`src/rtl/apb_pkg.sv`:
```
// -----------------------------------------------------------------------------
// apb_pkg
// Shared definitions for the APB requester and the completer register block.
//   apb_state_e : requester transfer phases
//   *_ADDR      : register-map offsets of the I2S transceiver register block
// -----------------------------------------------------------------------------
package apb_pkg;

  typedef enum logic [1:0] {
    IDLE   = 2'd0,
    SETUP  = 2'd1,
    ACCESS = 2'd2,
    RESP   = 2'd3
  } apb_state_e;

  localparam logic [31:0] CTRL_ADDR   = 32'h0000_0000;
  localparam logic [31:0] TXDATA_ADDR = 32'h0000_0004;
  localparam logic [31:0] RXDATA_ADDR = 32'h0000_0008;

endpackage

```
`src/rtl/apb_wait_timer.sv`:
```
// -----------------------------------------------------------------------------
// apb_wait_timer
// Counts ACCESS wait cycles and flags the last one allowed before abort.
// Ports:
//   clk_i     : clock, rising edge
//   rst_ni    : asynchronous active-low reset (counter to 0)
//   clear_i   : synchronous clear, wins over enable
//   enable_i  : count one wait cycle
//   expired_o : counter has reached TIMEOUT-1 (never set when TIMEOUT == 0)
// -----------------------------------------------------------------------------
module apb_wait_timer #(
  parameter int unsigned TIMEOUT = 16
) (
  input  logic clk_i,
  input  logic rst_ni,
  input  logic clear_i,
  input  logic enable_i,
  output logic expired_o
);

  localparam int unsigned CNT_W = (TIMEOUT > 1) ? $clog2(TIMEOUT) : 1;
  localparam logic [CNT_W-1:0] LAST_CNT = (TIMEOUT == 0) ? '0 : CNT_W'(TIMEOUT - 1);

  logic [CNT_W-1:0] cnt_q, cnt_d;

  always_ff @(posedge clk_i or negedge rst_ni) begin
    if (!rst_ni) begin
      cnt_q <= '0;
    end else begin
      cnt_q <= cnt_d;
    end
  end

  // Saturating count: holds at all-ones instead of wrapping back to zero.
  always_comb begin
    cnt_d = cnt_q;
    if (clear_i) begin
      cnt_d = '0;
    end else if (enable_i && (cnt_q != '1)) begin
      cnt_d = cnt_q + 1'b1;
    end
  end

  assign expired_o = (TIMEOUT != 0) && (cnt_q == LAST_CNT);

endmodule

```
`src/rtl/apb_requester.sv`:
```
// -----------------------------------------------------------------------------
// apb_requester
// APB3 initiator: converts a valid/ready command stream into SETUP/ACCESS
// transfers and returns read data / status on a valid/ready response channel.
// A wait-state timer aborts transfers whose completer never raises pready.
// Ports:
//   pclk, preset            : clock, asynchronous active-low reset
//   cmd_valid/cmd_ready     : command handshake; cmd_write/cmd_addr/cmd_wdata
//   rsp_valid/rsp_ready     : response handshake; rsp_rdata/rsp_err/rsp_timeout
//   psel/penable/pwrite/paddr/pwdata : APB request outputs (all registered)
//   pready/prdata/pslverr   : APB completer inputs
// -----------------------------------------------------------------------------
module apb_requester
  import apb_pkg::*;
#(
  parameter int unsigned ADDR_W  = 32,
  parameter int unsigned DATA_W  = 32,
  parameter int unsigned TIMEOUT = 16
) (
  input  logic              pclk,
  input  logic              preset,
  input  logic              cmd_valid,
  output logic              cmd_ready,
  input  logic              cmd_write,
  input  logic [ADDR_W-1:0] cmd_addr,
  input  logic [DATA_W-1:0] cmd_wdata,
  output logic              rsp_valid,
  input  logic              rsp_ready,
  output logic [DATA_W-1:0] rsp_rdata,
  output logic              rsp_err,
  output logic              rsp_timeout,
  output logic              psel,
  output logic              penable,
  output logic              pwrite,
  output logic [ADDR_W-1:0] paddr,
  output logic [DATA_W-1:0] pwdata,
  input  logic              pready,
  input  logic [DATA_W-1:0] prdata,
  input  logic              pslverr
);

  apb_state_e        state_q, state_d;
  logic              cmd_ready_q, cmd_ready_d;
  logic              psel_q, psel_d;
  logic              penable_q, penable_d;
  logic              pwrite_q, pwrite_d;
  logic [ADDR_W-1:0] paddr_q, paddr_d;
  logic [DATA_W-1:0] pwdata_q, pwdata_d;
  logic              rsp_valid_q, rsp_valid_d;
  logic [DATA_W-1:0] rsp_rdata_q, rsp_rdata_d;
  logic              rsp_err_q, rsp_err_d;
  logic              rsp_timeout_q, rsp_timeout_d;

  logic timer_clear, timer_en, timer_expired;
  logic cmd_fire;

  // cmd_ready_q is only ever high in IDLE, so this is the accept condition.
  assign cmd_fire = cmd_valid && cmd_ready_q;

  apb_wait_timer #(
    .TIMEOUT (TIMEOUT)
  ) u_wait_timer (
    .clk_i     (pclk),
    .rst_ni    (preset),
    .clear_i   (timer_clear),
    .enable_i  (timer_en),
    .expired_o (timer_expired)
  );

  // State and output registers; reset drops psel/penable asynchronously.
  always_ff @(posedge pclk or negedge preset) begin
    if (!preset) begin
      state_q       <= IDLE;
      cmd_ready_q   <= 1'b0;
      psel_q        <= 1'b0;
      penable_q     <= 1'b0;
      pwrite_q      <= 1'b0;
      paddr_q       <= '0;
      pwdata_q      <= '0;
      rsp_valid_q   <= 1'b0;
      rsp_rdata_q   <= '0;
      rsp_err_q     <= 1'b0;
      rsp_timeout_q <= 1'b0;
    end else begin
      state_q       <= state_d;
      cmd_ready_q   <= cmd_ready_d;
      psel_q        <= psel_d;
      penable_q     <= penable_d;
      pwrite_q      <= pwrite_d;
      paddr_q       <= paddr_d;
      pwdata_q      <= pwdata_d;
      rsp_valid_q   <= rsp_valid_d;
      rsp_rdata_q   <= rsp_rdata_d;
      rsp_err_q     <= rsp_err_d;
      rsp_timeout_q <= rsp_timeout_d;
    end
  end

  // Next-state logic.
  always_comb begin
    state_d = state_q;
    case (state_q)
      IDLE:    if (cmd_fire) state_d = SETUP;
      SETUP:   state_d = ACCESS;
      ACCESS:  if (pready || timer_expired) state_d = RESP;
      RESP:    if (rsp_ready) state_d = IDLE;
      default: state_d = IDLE;
    endcase
  end

  // Output / datapath next values. Address, direction and write data are
  // only loaded on command acceptance so they hold between transfers.
  always_comb begin
    cmd_ready_d   = cmd_ready_q;
    psel_d        = psel_q;
    penable_d     = penable_q;
    pwrite_d      = pwrite_q;
    paddr_d       = paddr_q;
    pwdata_d      = pwdata_q;
    rsp_valid_d   = rsp_valid_q;
    rsp_rdata_d   = rsp_rdata_q;
    rsp_err_d     = rsp_err_q;
    rsp_timeout_d = rsp_timeout_q;
    timer_clear   = 1'b0;
    timer_en      = 1'b0;
    case (state_q)
      IDLE: begin
        cmd_ready_d = 1'b1;
        if (cmd_fire) begin
          cmd_ready_d = 1'b0;
          psel_d      = 1'b1;
          pwrite_d    = cmd_write;
          paddr_d     = cmd_addr;
          pwdata_d    = cmd_wdata;
        end
      end
      SETUP: begin
        penable_d   = 1'b1;
        timer_clear = 1'b1;
      end
      ACCESS: begin
        if (pready) begin
          // pslverr is only meaningful alongside pready.
          psel_d        = 1'b0;
          penable_d     = 1'b0;
          rsp_valid_d   = 1'b1;
          rsp_rdata_d   = pwrite_q ? '0 : prdata;
          rsp_err_d     = pslverr;
          rsp_timeout_d = 1'b0;
        end else if (timer_expired) begin
          psel_d        = 1'b0;
          penable_d     = 1'b0;
          rsp_valid_d   = 1'b1;
          rsp_rdata_d   = '0;
          rsp_err_d     = 1'b1;
          rsp_timeout_d = 1'b1;
        end else begin
          timer_en = 1'b1;
        end
      end
      RESP: begin
        if (rsp_ready) begin
          rsp_valid_d = 1'b0;
          cmd_ready_d = 1'b1;
        end
      end
      default: ;
    endcase
  end

  assign cmd_ready   = cmd_ready_q;
  assign psel        = psel_q;
  assign penable     = penable_q;
  assign pwrite      = pwrite_q;
  assign paddr       = paddr_q;
  assign pwdata      = pwdata_q;
  assign rsp_valid   = rsp_valid_q;
  assign rsp_rdata   = rsp_rdata_q;
  assign rsp_err     = rsp_err_q;
  assign rsp_timeout = rsp_timeout_q;

endmodule

```
`config.mk`:
```
export PLATFORM = ihp-sg13g2
export DESIGN_NAME = apb_requester
export DESIGN_NICKNAME = d
export VERILOG_FILES = /design/src/rtl/apb_pkg.sv /design/src/rtl/apb_wait_timer.sv /design/src/rtl/apb_requester.sv
export SDC_FILE = /design/constraint.sdc
export NUM_CORES = 1
export LEC_CHECK = 0
export BUFFER_PORTS_ARGS = -buffer_cell sg13g2_buf_2
export CAP_MARGIN = 5
export CORE_UTILIZATION = 30
export CTS_BUF_LIST = sg13g2_buf_16
export CTS_CLUSTER_DIAMETER = 50
export CTS_CLUSTER_SIZE = 7
export DETAILED_ROUTE_END_ITERATION = 7
export GPL_ROUTABILITY_DRIVEN = 1
export PLACE_DENSITY = 0.51
export SETUP_SLACK_MARGIN = 0.3
export SLEW_MARGIN = 30
export SYNTH_ARGS = -nofsm -noshare
export SYNTH_HDL_FRONTEND = slang
export SYNTH_SLANG_ARGS = --single-unit
```
`constraint.sdc`:
```
create_clock -name pclk -period 1.22 [get_ports pclk]
set_input_delay 0.122 -clock pclk [delete_from_list [all_inputs] [get_ports pclk]]
set_output_delay 0.122 -clock pclk [all_outputs]
set_load 0.02 [all_outputs]
```
`ihp-sg13g2_excerpts/config.mk`:
```
# From ihp-sg13g2/config.mk (excerpt)
# The design's config.mk overrides what is set with ?=.
export DONT_USE_CELLS += \
sg13g2_lgcp_1 \
sg13g2_sighold \
sg13g2_slgcp_1 \
sg13g2_dfrbp_2
export IO_PLACER_V ?= Metal2
export IO_PLACER_H ?= Metal3
export MIN_ROUTING_LAYER    ?= Metal2
export MAX_ROUTING_LAYER    ?= Metal5
```
`ihp-sg13g2_excerpts/tech.lef`:
```
# From ihp-sg13g2/lef/sg13g2_tech.lef (excerpt)
LAYER Metal1
  TYPE ROUTING ;
  DIRECTION HORIZONTAL ;
  PITCH 0.42 ;
  WIDTH 0.16 ;
END Metal1
LAYER Metal2
  TYPE ROUTING ;
  DIRECTION VERTICAL ;
  PITCH 0.48 ;
  WIDTH 0.20 ;
END Metal2
LAYER Metal3
  TYPE ROUTING ;
  DIRECTION HORIZONTAL ;
  PITCH 0.42 ;
  WIDTH 0.20 ;
END Metal3
LAYER Metal4
  TYPE ROUTING ;
  DIRECTION VERTICAL ;
  PITCH 0.48 ;
  WIDTH 0.20 ;
END Metal4
LAYER Metal5
  TYPE ROUTING ;
  DIRECTION HORIZONTAL ;
  PITCH 0.42 ;
  WIDTH 0.20 ;
END Metal5
# From ihp-sg13g2/lef/sg13g2_stdcell.lef (excerpt)
SITE CoreSite
  CLASS CORE ;
  SIZE 0.48 BY 3.78 ;
END CoreSite
```
`ihp-sg13g2_excerpts/setRC.tcl`:
```
# From ihp-sg13g2/setRC.tcl (excerpt)
# Resistance in kohm and capacitance in pF, per um of wire. Final timing uses extracted values instead.
set_layer_rc -layer Metal2 -resistance 2.53519E-03 -capacitance 1.69121E-04
set_layer_rc -layer Metal3 -resistance 1.54329E-03 -capacitance 1.82832E-04
set_layer_rc -layer Metal4 -resistance 6.31424E-04 -capacitance 1.66454E-04
set_layer_rc -layer Metal5 -resistance 6.84051E-04 -capacitance 8.57431E-05
set_wire_rc -signal -resistance 2.07259E-03 -capacitance 1.73072E-04
set_wire_rc -clock -resistance 2.48603E-03 -capacitance 1.44812E-04
```
`ihp-sg13g2_excerpts/cells.lib`:
```
/* Excerpt of the cell library that the flow read, with its values unchanged. It holds, for a
   selection of cell families, the type with the most total area after synthesis of run 1. Some
   cells of the worst setup path after synthesis of run 1 are included. Some of that path's arcs
   have their delay table, in full. Of an arc's conditions, only those that set its delay on the
   path are kept. Further tables are examples, with their first few index points only. Everything
   else is left out. */
/* ihp-sg13g2/lib/sg13g2_stdcell_typ_1p20V_25C.lib */
library (sg13g2_stdcell_typ_1p20V_25C) {
  delay_model : table_lookup;
  capacitive_load_unit (1,pf);
  leakage_power_unit : "1pW";
  time_unit : "1ns";
  voltage_unit : "1V";
  nom_temperature : 25;
  nom_voltage : 1.2;
  operating_conditions (sg13g2_stdcell_typ_1p20V_25C) {
    process : 1;
    temperature : 25;
    voltage : 1.2;
  }
  lu_table_template (TIMING_DELAY_7x7ds1) {
    variable_1 : input_net_transition;
    variable_2 : total_output_net_capacitance;
  }
  power_lut_template (passive_POWER_7x1ds1) {
    variable_1 : input_transition_time;
  }
  cell (sg13g2_a21o_1) {
    area : 12.7008;
    cell_leakage_power : 158.296;
    pin (X) {
      direction : "output";
      function : "((A1*A2)+B1)";
      max_capacitance : 0.3;
    }
    pin (A1) {
      direction : "input";
      capacitance : 0.00271758;
    }
    pin (A2) {
      direction : "input";
      capacitance : 0.00280734;
    }
    pin (B1) {
      direction : "input";
      capacitance : 0.00263163;
    }
  }
  cell (sg13g2_and3_1) {
    area : 12.7008;
    pin (X) {
      direction : "output";
      function : "(A*B*C)";
      max_capacitance : 0.3;
      timing () {
        related_pin : "C";
        timing_sense : positive_unate;
        timing_type : combinational;
        cell_rise (TIMING_DELAY_7x7ds1) {
          index_1 ("0.0186, 0.0966, 0.174, 0.3294, 0.6408, 1.263, 2.5074");
          index_2 ("0.001, 0.0234, 0.039, 0.0648, 0.108, 0.18, 0.3");
          values ( \
            "0.102966, 0.178324, 0.22243, 0.294124, 0.413739, 0.612853, 0.944214", \
            "0.132, 0.208011, 0.252019, 0.323793, 0.443281, 0.642261, 0.973695", \
            "0.152779, 0.230248, 0.274508, 0.346346, 0.466001, 0.665074, 0.997022", \
            "0.18448, 0.264937, 0.309197, 0.381143, 0.500783, 0.699853, 1.03113", \
            "0.230182, 0.31692, 0.361601, 0.433694, 0.553215, 0.752401, 1.08406", \
            "0.288852, 0.39, 0.4359, 0.508476, 0.62829, 0.827051, 1.15799", \
            "0.366046, 0.489932, 0.541633, 0.617824, 0.73948, 0.938305, 1.27002" \
          );
        }
      }
    }
    pin (A) {
      direction : "input";
      capacitance : 0.00253572;
    }
    pin (B) {
      direction : "input";
      capacitance : 0.00251441;
    }
    pin (C) {
      direction : "input";
      capacitance : 0.00252248;
    }
  }
  cell (sg13g2_buf_16) {
    area : 45.36;
    cell_leakage_power : 1385.39;
    pin (X) {
      direction : "output";
      function : "A";
      max_capacitance : 4.8;
    }
    pin (A) {
      direction : "input";
      capacitance : 0.0170499;
    }
  }
  cell (sg13g2_dfrbpq_1) {
    area : 48.9888;
    cell_leakage_power : 510.516;
    pin (Q) {
      direction : "output";
      function : "IQ";
      max_capacitance : 0.3;
      timing () {
        related_pin : "CLK";
        timing_sense : non_unate;
        timing_type : rising_edge;
        cell_fall (TIMING_DELAY_7x7ds1) {
          index_1 ("0.0186, 0.0966, 0.174, 0.3294, 0.6408, 1.263, 2.5074");
          index_2 ("0.001, 0.0234, 0.039, 0.0648, 0.108, 0.18, 0.3");
          values ( \
            "0.154285, 0.209118, 0.243731, 0.300859, 0.396453, 0.555453, 0.820278", \
            "0.191894, 0.246853, 0.281603, 0.338701, 0.434144, 0.593605, 0.857955", \
            "0.217177, 0.272107, 0.306819, 0.363899, 0.459339, 0.618299, 0.883161", \
            "0.253708, 0.308658, 0.343414, 0.400468, 0.495945, 0.654813, 0.919667", \
            "0.304544, 0.359502, 0.394272, 0.451322, 0.546755, 0.705678, 0.97054", \
            "0.373717, 0.428682, 0.463415, 0.520528, 0.615938, 0.774976, 1.03977", \
            "0.460282, 0.51517, 0.549932, 0.607023, 0.702482, 0.861511, 1.12629" \
          );
        }
      }
    }
    pin (CLK) {
      direction : "input";
      capacitance : 0.00276968;
      internal_power () {
        rise_power (passive_POWER_7x1ds1) {
          index_1 ("0.0186, 0.0966");
          values ( \
            "0.0110468, 0.0106605" \
          );
        }
      }
    }
    pin (D) {
      direction : "input";
      capacitance : 0.00141962;
    }
    pin (RESET_B) {
      direction : "input";
      capacitance : 0.00508666;
    }
    ff (IQ,IQN) {
      clear : "RESET_B'";
      clocked_on : "CLK";
      next_state : "D";
    }
  }
  cell (sg13g2_mux2_1) {
    area : 18.144;
    cell_leakage_power : 246.339;
    pin (X) {
      direction : "output";
      function : "(!S*A0)+(S*A1)";
      max_capacitance : 0.3;
      timing () {
        related_pin : "S";
        timing_sense : negative_unate;
        timing_type : combinational;
        when : "(A0 * !A1)";
        cell_fall (TIMING_DELAY_7x7ds1) {
          index_1 ("0.0186, 0.0966, 0.174, 0.3294, 0.6408, 1.263, 2.5074");
          index_2 ("0.001, 0.0234, 0.039, 0.0648, 0.108, 0.18, 0.3");
          values ( \
            "0.138607, 0.204684, 0.240811, 0.299048, 0.395457, 0.555442, 0.821987", \
            "0.171992, 0.237997, 0.274246, 0.332492, 0.428918, 0.58914, 0.855724", \
            "0.193266, 0.259153, 0.295551, 0.353757, 0.450214, 0.610351, 0.876965", \
            "0.223782, 0.289763, 0.326061, 0.384371, 0.480781, 0.640974, 0.90745", \
            "0.268417, 0.334422, 0.370815, 0.429111, 0.525507, 0.685743, 0.952196", \
            "0.330238, 0.396961, 0.433315, 0.491585, 0.588106, 0.748273, 1.01484", \
            "0.412935, 0.481315, 0.517845, 0.576458, 0.672935, 0.833431, 1.0999" \
          );
        }
      }
    }
    pin (A0) {
      direction : "input";
      capacitance : 0.00278055;
    }
    pin (A1) {
      direction : "input";
      capacitance : 0.00288461;
    }
    pin (S) {
      direction : "input";
      capacitance : 0.00505031;
    }
  }
  cell (sg13g2_nor4_1) {
    area : 10.8864;
    cell_leakage_power : 99.7618;
    pin (Y) {
      direction : "output";
      function : "!(A+B+C+D)";
      max_capacitance : 0.3;
    }
    pin (A) {
      direction : "input";
      capacitance : 0.00298675;
    }
    pin (B) {
      direction : "input";
      capacitance : 0.003003;
    }
    pin (C) {
      direction : "input";
      capacitance : 0.00297233;
    }
    pin (D) {
      direction : "input";
      capacitance : 0.00283259;
    }
  }
}
```
======== Word-level counts from Yosys, hierarchy flattened ========
Cells that the tools add are included.
operators by class
  add/sub/neg operators ................... 1
  eq/ne operators ......................... 9
  multiplexer cells ....................... 27
  reduce and logical (&&, ||, !) cells .... 17
operators by type and width
  operator             count
  $mux 32              3
  $mux 1               14
  $reduce_bool 2->1    6
  $reduce_and 3->1     3
  $mux 4               2
  $pmux 1 s2           4
  $pmux 2 s4           1
  $reduce_and 2->1     4
  $mux 2               3
  $ne 2x2->1 const B   3
  $add 4x1->4 const B  1
  $eq 2x2->1 const B   2
  $eq 4x4->1 const B   1
  $ne 4x4->1 const B   1
  $ne 3x3->1 const B   1
  $eq 2x1->1 const B   1
  $logic_and 1x1->1    2
  $logic_not 2->1      1
  $logic_or 1x1->1     1
storage, ports and cells
  register bits ........................... 109
  input port bits ......................... 103
  output and inout port bits .............. 103
  logic and storage cells ................. 66

======== Depth between registers and ports, before layout ========
Gate-level depths: netlist of run 1.
  word-level depth ........................ 7
  depth in mapped cells ................... 6
  depth with buffers taken out ............ 3

======== By module ========
A second synthesis of run 1 with hierarchy kept.
second synthesis, totals
  cells, all modules ...................... 294
  area total of the unflattened synthesis .. 8233.7 um^2
by module, submodules not included
  module          instances  cells each  area an instance (um^2)  sequential area each (um^2)
  apb_requester   1          273         7874.5                   5143.8
  apb_wait_timer  1          21          359.3                    196.0

======== Worst setup path before layout of run 1 ========
No wires, ideal clock.
  path type ............................... register to register
  start ................................... register state_q[0]
  end ..................................... register paddr_q[10] (netlist: paddr[10])
  library setup time ...................... 0.122 ns
  data arrival time ....................... 0.786 ns
  data required time ...................... 1.098 ns
  setup slack ............................. 0.312 ns
  cell stages (with the launch flop) ...... 7
  buffers on the path ..................... 3
  period minus slack after synthesis ...... 0.908 ns
  cell sequence ........................... dfrbpq_1 > nor2_2 > and3_1 > buf_8 > buf_16 > buf_16 > mux2_1
on the way
  cells in the longest elaborated chain, start to end .. 2
ends and longest elaborated chain
  what                               line                  source
  start: declaration                 apb_requester.sv:42   apb_state_e state_q, state_d;
  start signal: assignment           apb_requester.sv:85   state_q <= state_d;
  $logic_not 2->1                    apb_requester.sv:126  case (state_q)
  $reduce_and 2->1 (no source line)  --
  end signal: assignment             apb_requester.sv:90   paddr_q <= paddr_d;
  end: declaration                   apb_requester.sv:47   logic [ADDR_W-1:0] paddr_q, paddr_d;
No other way between the ends.
A chain may end at the register's enable or synchronous reset.

======== Worst setup path in the final report of run 1 ========
  start ................................... register state_q[1]
  end ..................................... register paddr_q[7] (netlist: paddr[7])
Same word-level chain as after synthesis.

======== Use of the excerpt's cells after synthesis of run 1 ========
cells by type
  library cell                   count  area (um^2)
  dfrbpq_1                       109    5339.8
  mux2_1                         65     1179.4
  a21o_1                         32     406.4
  nor4_1                         33     359.3
  buf_16                         5      226.8
  and3_1                         2      25.4
  types not in the excerpt (20)  100    898.0
  total                          346    8435.0

======== Worst setup path after synthesis of run 1, arc by arc ========
No wires, ideal clock.
launch
  path type ............................... register to register
  clock arrival at the launching flip-flop .. 0.0000 ns
arcs
  library cell  pins    edge in and out  input transition (ns)  load capacitance (pF)  cell delay (ns)  output arrival (ns)
  dfrbpq_1      CLK->Q  rise->fall       0.0000                 0.0149                 0.1794           0.1794
  nor2_2        A->Y    fall->rise       0.0544                 0.0086                 0.0740           0.2533
  and3_1        C->X    rise->rise       0.0587                 0.0087                 0.1439           0.3973
  buf_8         A->X    rise->rise       0.0552                 0.0348                 0.0869           0.4842
  buf_16        A->X    rise->rise       0.0322                 0.0999                 0.0822           0.5664
  buf_16        A->X    rise->rise       0.0390                 0.0510                 0.0758           0.6422
  mux2_1        S->X    rise->fall       0.0275                 0.0014                 0.1437           0.7858
end of the path
  data arrival time ....................... 0.7858 ns
  data required time ...................... 1.0979 ns
  setup slack ............................. 0.3121 ns

==> results of run 1 <==
worst max-delay path: stages (launching register included):
cell and delay, ns:
dfrbpq_2 0.19, nor2_2 0.07, and3_2 0.20, buf_8 0.11, buf_16 0.08, buf_1 0.07
mux2_1 0.16
cells in the final DEF (no fill, tap or decap), types with 2 or more instances in the layout:
master and instances:
nor3_1 3, a22oi_1 3, buf_2 216, and4_1 2, buf_8 18, nor2b_2 2
dfrbpq_2 7, inv_1 44, nor4_2 21, nand3_1 3, buf_1 49, a21oi_1 9
and2_1 2, buf_16 30, dfrbpq_1 102, nor4_1 12, mux2_1 65, nor2_1 5
buf_4 2, a21o_1 32, nand2_1 3
synthesized netlist by cell type:
master / instances
nor2_2: 1
nor3_1: 3
buf_4: 6
buf_16: 5
nand2_1: 3
nand3_1: 3
nor2_1: 5
o21ai_1: 1
nor2b_2: 1
a21oi_1: 9
nor4_1: 33
nand2b_1: 2
a22oi_1: 3
mux2_1: 65
a221oi_1: 1
nor2b_1: 1
nand4_1: 1
inv_1: 41
and4_1: 2
and2_1: 2
a21o_1: 32
buf_8: 7
dfrbpq_1: 109
buf_1: 7
nand3b_1: 1
and3_1: 2
metrics by stage:
stage / setup slack [ns] / hold WS [ns]
after floorplan: 0.312 / 0.201
after global placement: 0.109 / 0.293
after detailed placement: -0.0947 / 0.298
after CTS: 0.233 / 0.0703
after global routing: 0.196 / 0.0209
final: 0.226 / 0.0891
area by class of cell:
cell class	instances	area, um2
clock buffer	17	771
multi-input combinational	171	2580
timing repair buffer	298	3360
fill	1557	14800
inverter	41	223
sequential	109	5350
clock inverter	3	16.3
worst paths after layout:
kind | cells after the start | start | slack [ns] | to
min in group asynchronous | 1 | preset | 0.14 | pwdata[22]$_DFFE_PN0P_
max in group asynchronous | 3 | preset | 0.61 | rsp_rdata[10]$_DFFE_PN0P_
setup / recovery | 6 | state_q[1]$_DFFE_PN0P_ | 0.23 | paddr[7]$_DFFE_PN0P_
hold reg to reg | 2 | psel$_DFFE_PN0P_ | 0.30 | psel$_DFFE_PN0P_
hold / removal | 2 | cmd_wdata[31] | 0.09 | pwdata[31]$_DFFE_PN0P_
setup reg to reg | 6 | state_q[1]$_DFFE_PN0P_ | 0.23 | paddr[7]$_DFFE_PN0P_
state kept, by name, summed over array words and instances (netlist names):
| name | cells |
|---|---|
| cmd_ready | 1 |
| paddr | 32 |
| penable | 1 |
| psel | 1 |
| pwdata | 32 |
| pwrite | 1 |
| rsp_err | 1 |
| rsp_rdata | 32 |
| rsp_timeout | 1 |
| rsp_valid | 1 |
| state_q | 2 |
| u_wait_timer.cnt_q | 4 |
cell families after synthesis:
kind of cell / share of synthesized area, %
flops: 63.3
buf+inv: 8.93
mux: 14.0
simple gates: 7.34
compound gates: 6.45
power by group through the flow:
stage,Sequential [mW],Combinational [mW],Clock [mW]
finish,7.66,5.16,3.02
global placement,7.69,4.30,0
detailed placement,7.68,4.38,0
CTS,7.67,4.68,3.08
floorplan,8.39,1.80,0
global route,7.79,5.49,3.23
repair_timing:
item                       4_1_cts  5_1_grt
pin swaps                        4       15
gates resized for setup         43       41
setup endpoints to repair      104       97
setup buffers                   10       14
routing by layer:
layer	vias up	wire [um]	global-route usage (%)
Metal4	0	72	0
Metal5	-	0	0
Metal2	1598	9820	13.7
Metal3	16	9950	11.6
Metal1	1880	-	-
==> summary.txt, run 1 <==
Power
  • Combinational share of power: 32.6%
  • Net switching share of the total power: 25.4%
  • Int Power: 11.8 mW
  • PD cells: 1290 mW/mm2
  • P_leak: 1040 nW
  • Seq pwr share: 48.3%
  • Clock power frac: 19.1%
  • Psw: 4.03 mW
  • Maximum vdd drop: 15.6 mV
  • Overall Power: 15.8 mW

Setup path
  • CP Max Fanout: 6
  • CP endpoint kind: flip-flop
  • Worst Path Required: 1.32 ns
  • Worst EP arrival: 1.09 ns
  • Crit Path Class: flip-flop to flip-flop
  • Crit start category: flip-flop

Clock network
  • Total CTS buffers: 17
  • CTS tree: done
  • H-tree levels: 4
  • CTS max path bufs: 2
  • Root buffer cell: buf_16
  • Latest clock arrival within the worst-skew pair: 0.22 ns
  • CTS clk-pin slew, worst paths: 0.03 ns
  • Hold_buf cts: 0
  • TritonCTS Sinks: 109

Logic synthesis
  • Mean post-synth cell area: 24.4 um2
  • Synth Cell Area: 0.00844 mm2
  • Post-synth top area cell: dfrbpq_1
  • Synth top area share: 63.3%
  • Synth warnings: 1
  • Gate Count Post-Synth: 346
  • Sequential share of the synthesized area: 63.3%
  • Post-synth cell types: 26
  • Post-synthesis net count: 449
  • Largest cells by area after synthesis: dfrbpq_1, mux2_1, a21o_1, nor4_1, buf_16
  • FF+latch count, synth: 109

Final layout
  • Final std cells w/o fill: 639
  • Ant diodes: 0
  • Final instance area: 0.0123 mm2
  • Final core utilization: 45.3%
  • Layout net count: 741
  • Area growth from synthesis to layout: 45.8%
  • Fraction of layout cells with a size suffix above 1: 46.8%

Drt
  • Routed vias/inst: 5.47
  • Number of detailed-route iterations in the first pass: 4
  • WL/cell: 31.1 um
  • Final ANT Viol Nets: 0
  • DR DRC count: 0
  • Iter 0 DRT Violations: 115
  • Vias: 3494
  • Routed WL: 19800 um

Place
  • DP HPWL: 15700 um
  • Post-DP Area: 0.0105 mm2
  • Placed cells: 595
  • IO Port Bufs: 205
  • Gpl congestion: 0.588

STA
  • Final Skew: 0.0144 ns
  • Max-fanout violation count: 1
  • Slew HR: 89.9%
  • Final Critical Period: 0.994 ns
  • Setup_tns: 0 ns
  • RSZ-0062 raised after global routing: yes
  • Final count of hold timing violations: 0
  • Setup Viol. Count Final: 0
  • Peak Freq: 1.01 GHz
  • Slew @ Worst Pin: 0.254 ns
  • Max-slew violations: 0
  • Final Cycle Share: 81.5%

Die
  • Row Count: 43
  • Die footprint: 0.0411 mm2
  • Die Wd: 203 um
  • Core footprint: 0.0272 mm2
  • Initial Utilization: 31.1%
  • Io pins: 206
  • Die Y: 203 um
  • Taps Inserted: 0

GRT
  • First-pass GRT wire length: 29100 um
  • Vias in the first global route: 4013
  • Largest net degree at the start of global routing: 17
  • Congestion Overflow GR: 0
  • GRT Resource Usage Total: 6.27%
  • Initial antenna violation count: 0

Outcome
  • Violated checks: fanout limit
  • Status: complete, but fails checks

Min path
  • Hold Path Class: input pin to flip-flop

Job
  • Max Cap Viol: 0
(Power assumes the default switching activity.)
==> run 2, diff against run 1 <==
PLACE_DENSITY = 0.53   (was 0.51)
clock period = 0.9 ns   (was 1.22 ns; I/O delays follow)
==> summary.txt, run 2 (synthesized netlist as in run 1, its figures left out) <==
Final layout
  • Final instance area: 0.0144 mm2
  • Ant diodes: 0
  • Area of the multi-input gates: 0.00258 mm2
  • Layout net count: 793
  • Final core utilization: 53.2%
  • FF/Latch Area: 0.00553 mm2
  • Most common cell after layout, fill and taps aside: buf_8
  • Fraction of layout cells with a size suffix above 1: 58.5%
  • Area growth from synthesis to layout: 71.2%
  • Filler cell count: 1412
  • Leading cell types in the layout, fill and taps excluded: buf_8, buf_2, dfrbpq_2

Drt
  • WL/cell: 30.4 um
  • Routed WL: 21400 um
  • DR DRC count: 0
  • Vias: 3752
  • Final ANT Viol Nets: 0
  • Routed vias/inst: 5.34
  • Iter 0 DRT Violations: 124
  • Number of detailed-route iterations in the first pass: 4

Outcome
  • Status: complete, but fails checks
  • Violated checks: fanout limit, setup timing

Place
  • DP HPWL: 15500 um
  • IO Port Bufs: 205
  • Post-DP Area: 0.0106 mm2
  • Place WS: -0.130 ns
  • Gpl congestion: 0.607

Setup path
  • Slowest cell on crit path: dfrbpq_2
  • Most common cell on crit path: buf_8
  • CP Cell Sequence: buf_8 -> nand2b_1 -> buf_8 -> buf_4 -> nor4_1 -> a21o_1
  • Crit Path Class: flip-flop to flip-flop
  • Slowest stage delay, CP: 0.19 ns
  • Worst EP arrival: 1.08 ns
  • Worst Path Required: 1.00 ns
  • Buf/Inv on CP: 3
  • Crit start category: flip-flop
  • CP Max Fanout: 8
  • CP delay by family, top: buffers and inverters
  • CP endpoint kind: flip-flop

STA
  • Final count of hold timing violations: 0
  • Setup_tns: -2.47 ns
  • Final Skew: 0.00335 ns
  • Fin worst setup slack: -0.0820 ns
  • Final Critical Period: 0.982 ns
  • Max-slew violations: 0
  • Max-fanout violation count: 1
  • Hold_ws: 0.0639 ns
  • Slew HR: 91.9%
  • Final Cycle Share: 109%
  • RSZ-0062 raised after global routing: yes
  • Slew @ Worst Pin: 0.202 ns
  • Setup Viol. Count Final: 92
  • Peak Freq: 1.02 GHz

Job
  • Max Cap Viol: 0

Clock network
  • CTS tree: done
  • Latest clock arrival within the worst-skew pair: 0.22 ns
  • Hold_buf cts: 0
  • Root buffer cell: buf_16
  • TritonCTS Sinks: 109
  • CTS clk-pin slew, worst paths: 0.03 ns
  • H-tree levels: 4
  • CTS max path bufs: 2
  • Total CTS buffers: 17

Die
  • Core footprint: 0.0272 mm2
  • Io pins: 206
  • Taps Inserted: 0
  • Die Y: 203 um
  • Die footprint: 0.0411 mm2
  • Row Count: 43
  • Initial Utilization: 31.1%
  • Die Wd: 203 um

Power
  • Maximum vdd drop: 31.9 mV
  • P_leak: 968 nW
  • PD cells: 1780 mW/mm2

GRT
  • Initial antenna violation count: 0
  • Largest net degree at the start of global routing: 17
  • Congestion Overflow GR: 0
  • Vias in the first global route: 4270
  • GRT Resource Usage Total: 6.80%
  • First-pass GRT wire length: 31300 um

Min path
  • Hold Path Class: input pin to flip-flop
run 2: cell types whose count changed in the layout (fill, tap and decap cells not counted), sizes merged:
cell / delta
buf: +52
inv: +12
run 2: path summary, 6_finish.rpt:
path | from | end | slack (ns) | cells past startpoint
worst max-delay path | state_q[0]$_DFFE_PN0P_ | rsp_rdata[9]$_DFFE_PN0P_ | -0.08 | 6
worst min-delay path | cmd_wdata[6] | pwdata[6]$_DFFE_PN0P_ | 0.06 | 2
worst max register to register | state_q[0]$_DFFE_PN0P_ | rsp_rdata[9]$_DFFE_PN0P_ | -0.08 | 6
worst min register to register | psel$_DFFE_PN0P_ | psel$_DFFE_PN0P_ | 0.30 | 2
max in group asynchronous | preset | pwdata[4]$_DFFE_PN0P_ | 0.45 | 3
min in group asynchronous | preset | rsp_rdata[2]$_DFFE_PN0P_ | 0.21 | 2
run 2: timing repair:
action,in CTS,in global routing
setup endpoints to repair,212,212
setup buffers,34,37
gates resized for setup,258,35
pin swaps,3,39
run 2: metrics by stage:
step	cells	total power [mW]
2_1_floorplan	346	13.8
3_3_place_gp	600	16.4
3_5_place_dp	600	16.5
4_1_cts	666	25.0
5_1_grt	703	26.7
6_report	703	25.8
run 2: where the power goes:
part	switching (mW)	total [mW]	internal, mW
combinational	3.62	10.4	6.81
clock	1.42	4.20	2.78
sequential	1.16	11.1	9.97
total	6.20	25.8	19.6
run 2: layout make-up:
| cell class | instances | area share (%) |
|---|---|---|
| clock buffers | 17 | 5.34 |
| clock inverters | 15 | 0.566 |
| inverters | 41 | 1.55 |
| multi-input cells | 171 | 17.9 |
| flip-flops and latches | 109 | 38.3 |
| repair buffers | 350 | 36.4 |
run 2: layer usage:
metal	routed length [um]	up-vias	part of all wire [%]	global-route usage [%]
Metal5	0	-	0	0
Metal4	148	0	0.69	0
Metal3	10300	26	48	11.9
Metal2	11000	1727	51	15.6
Metal1	-	1999	-	-
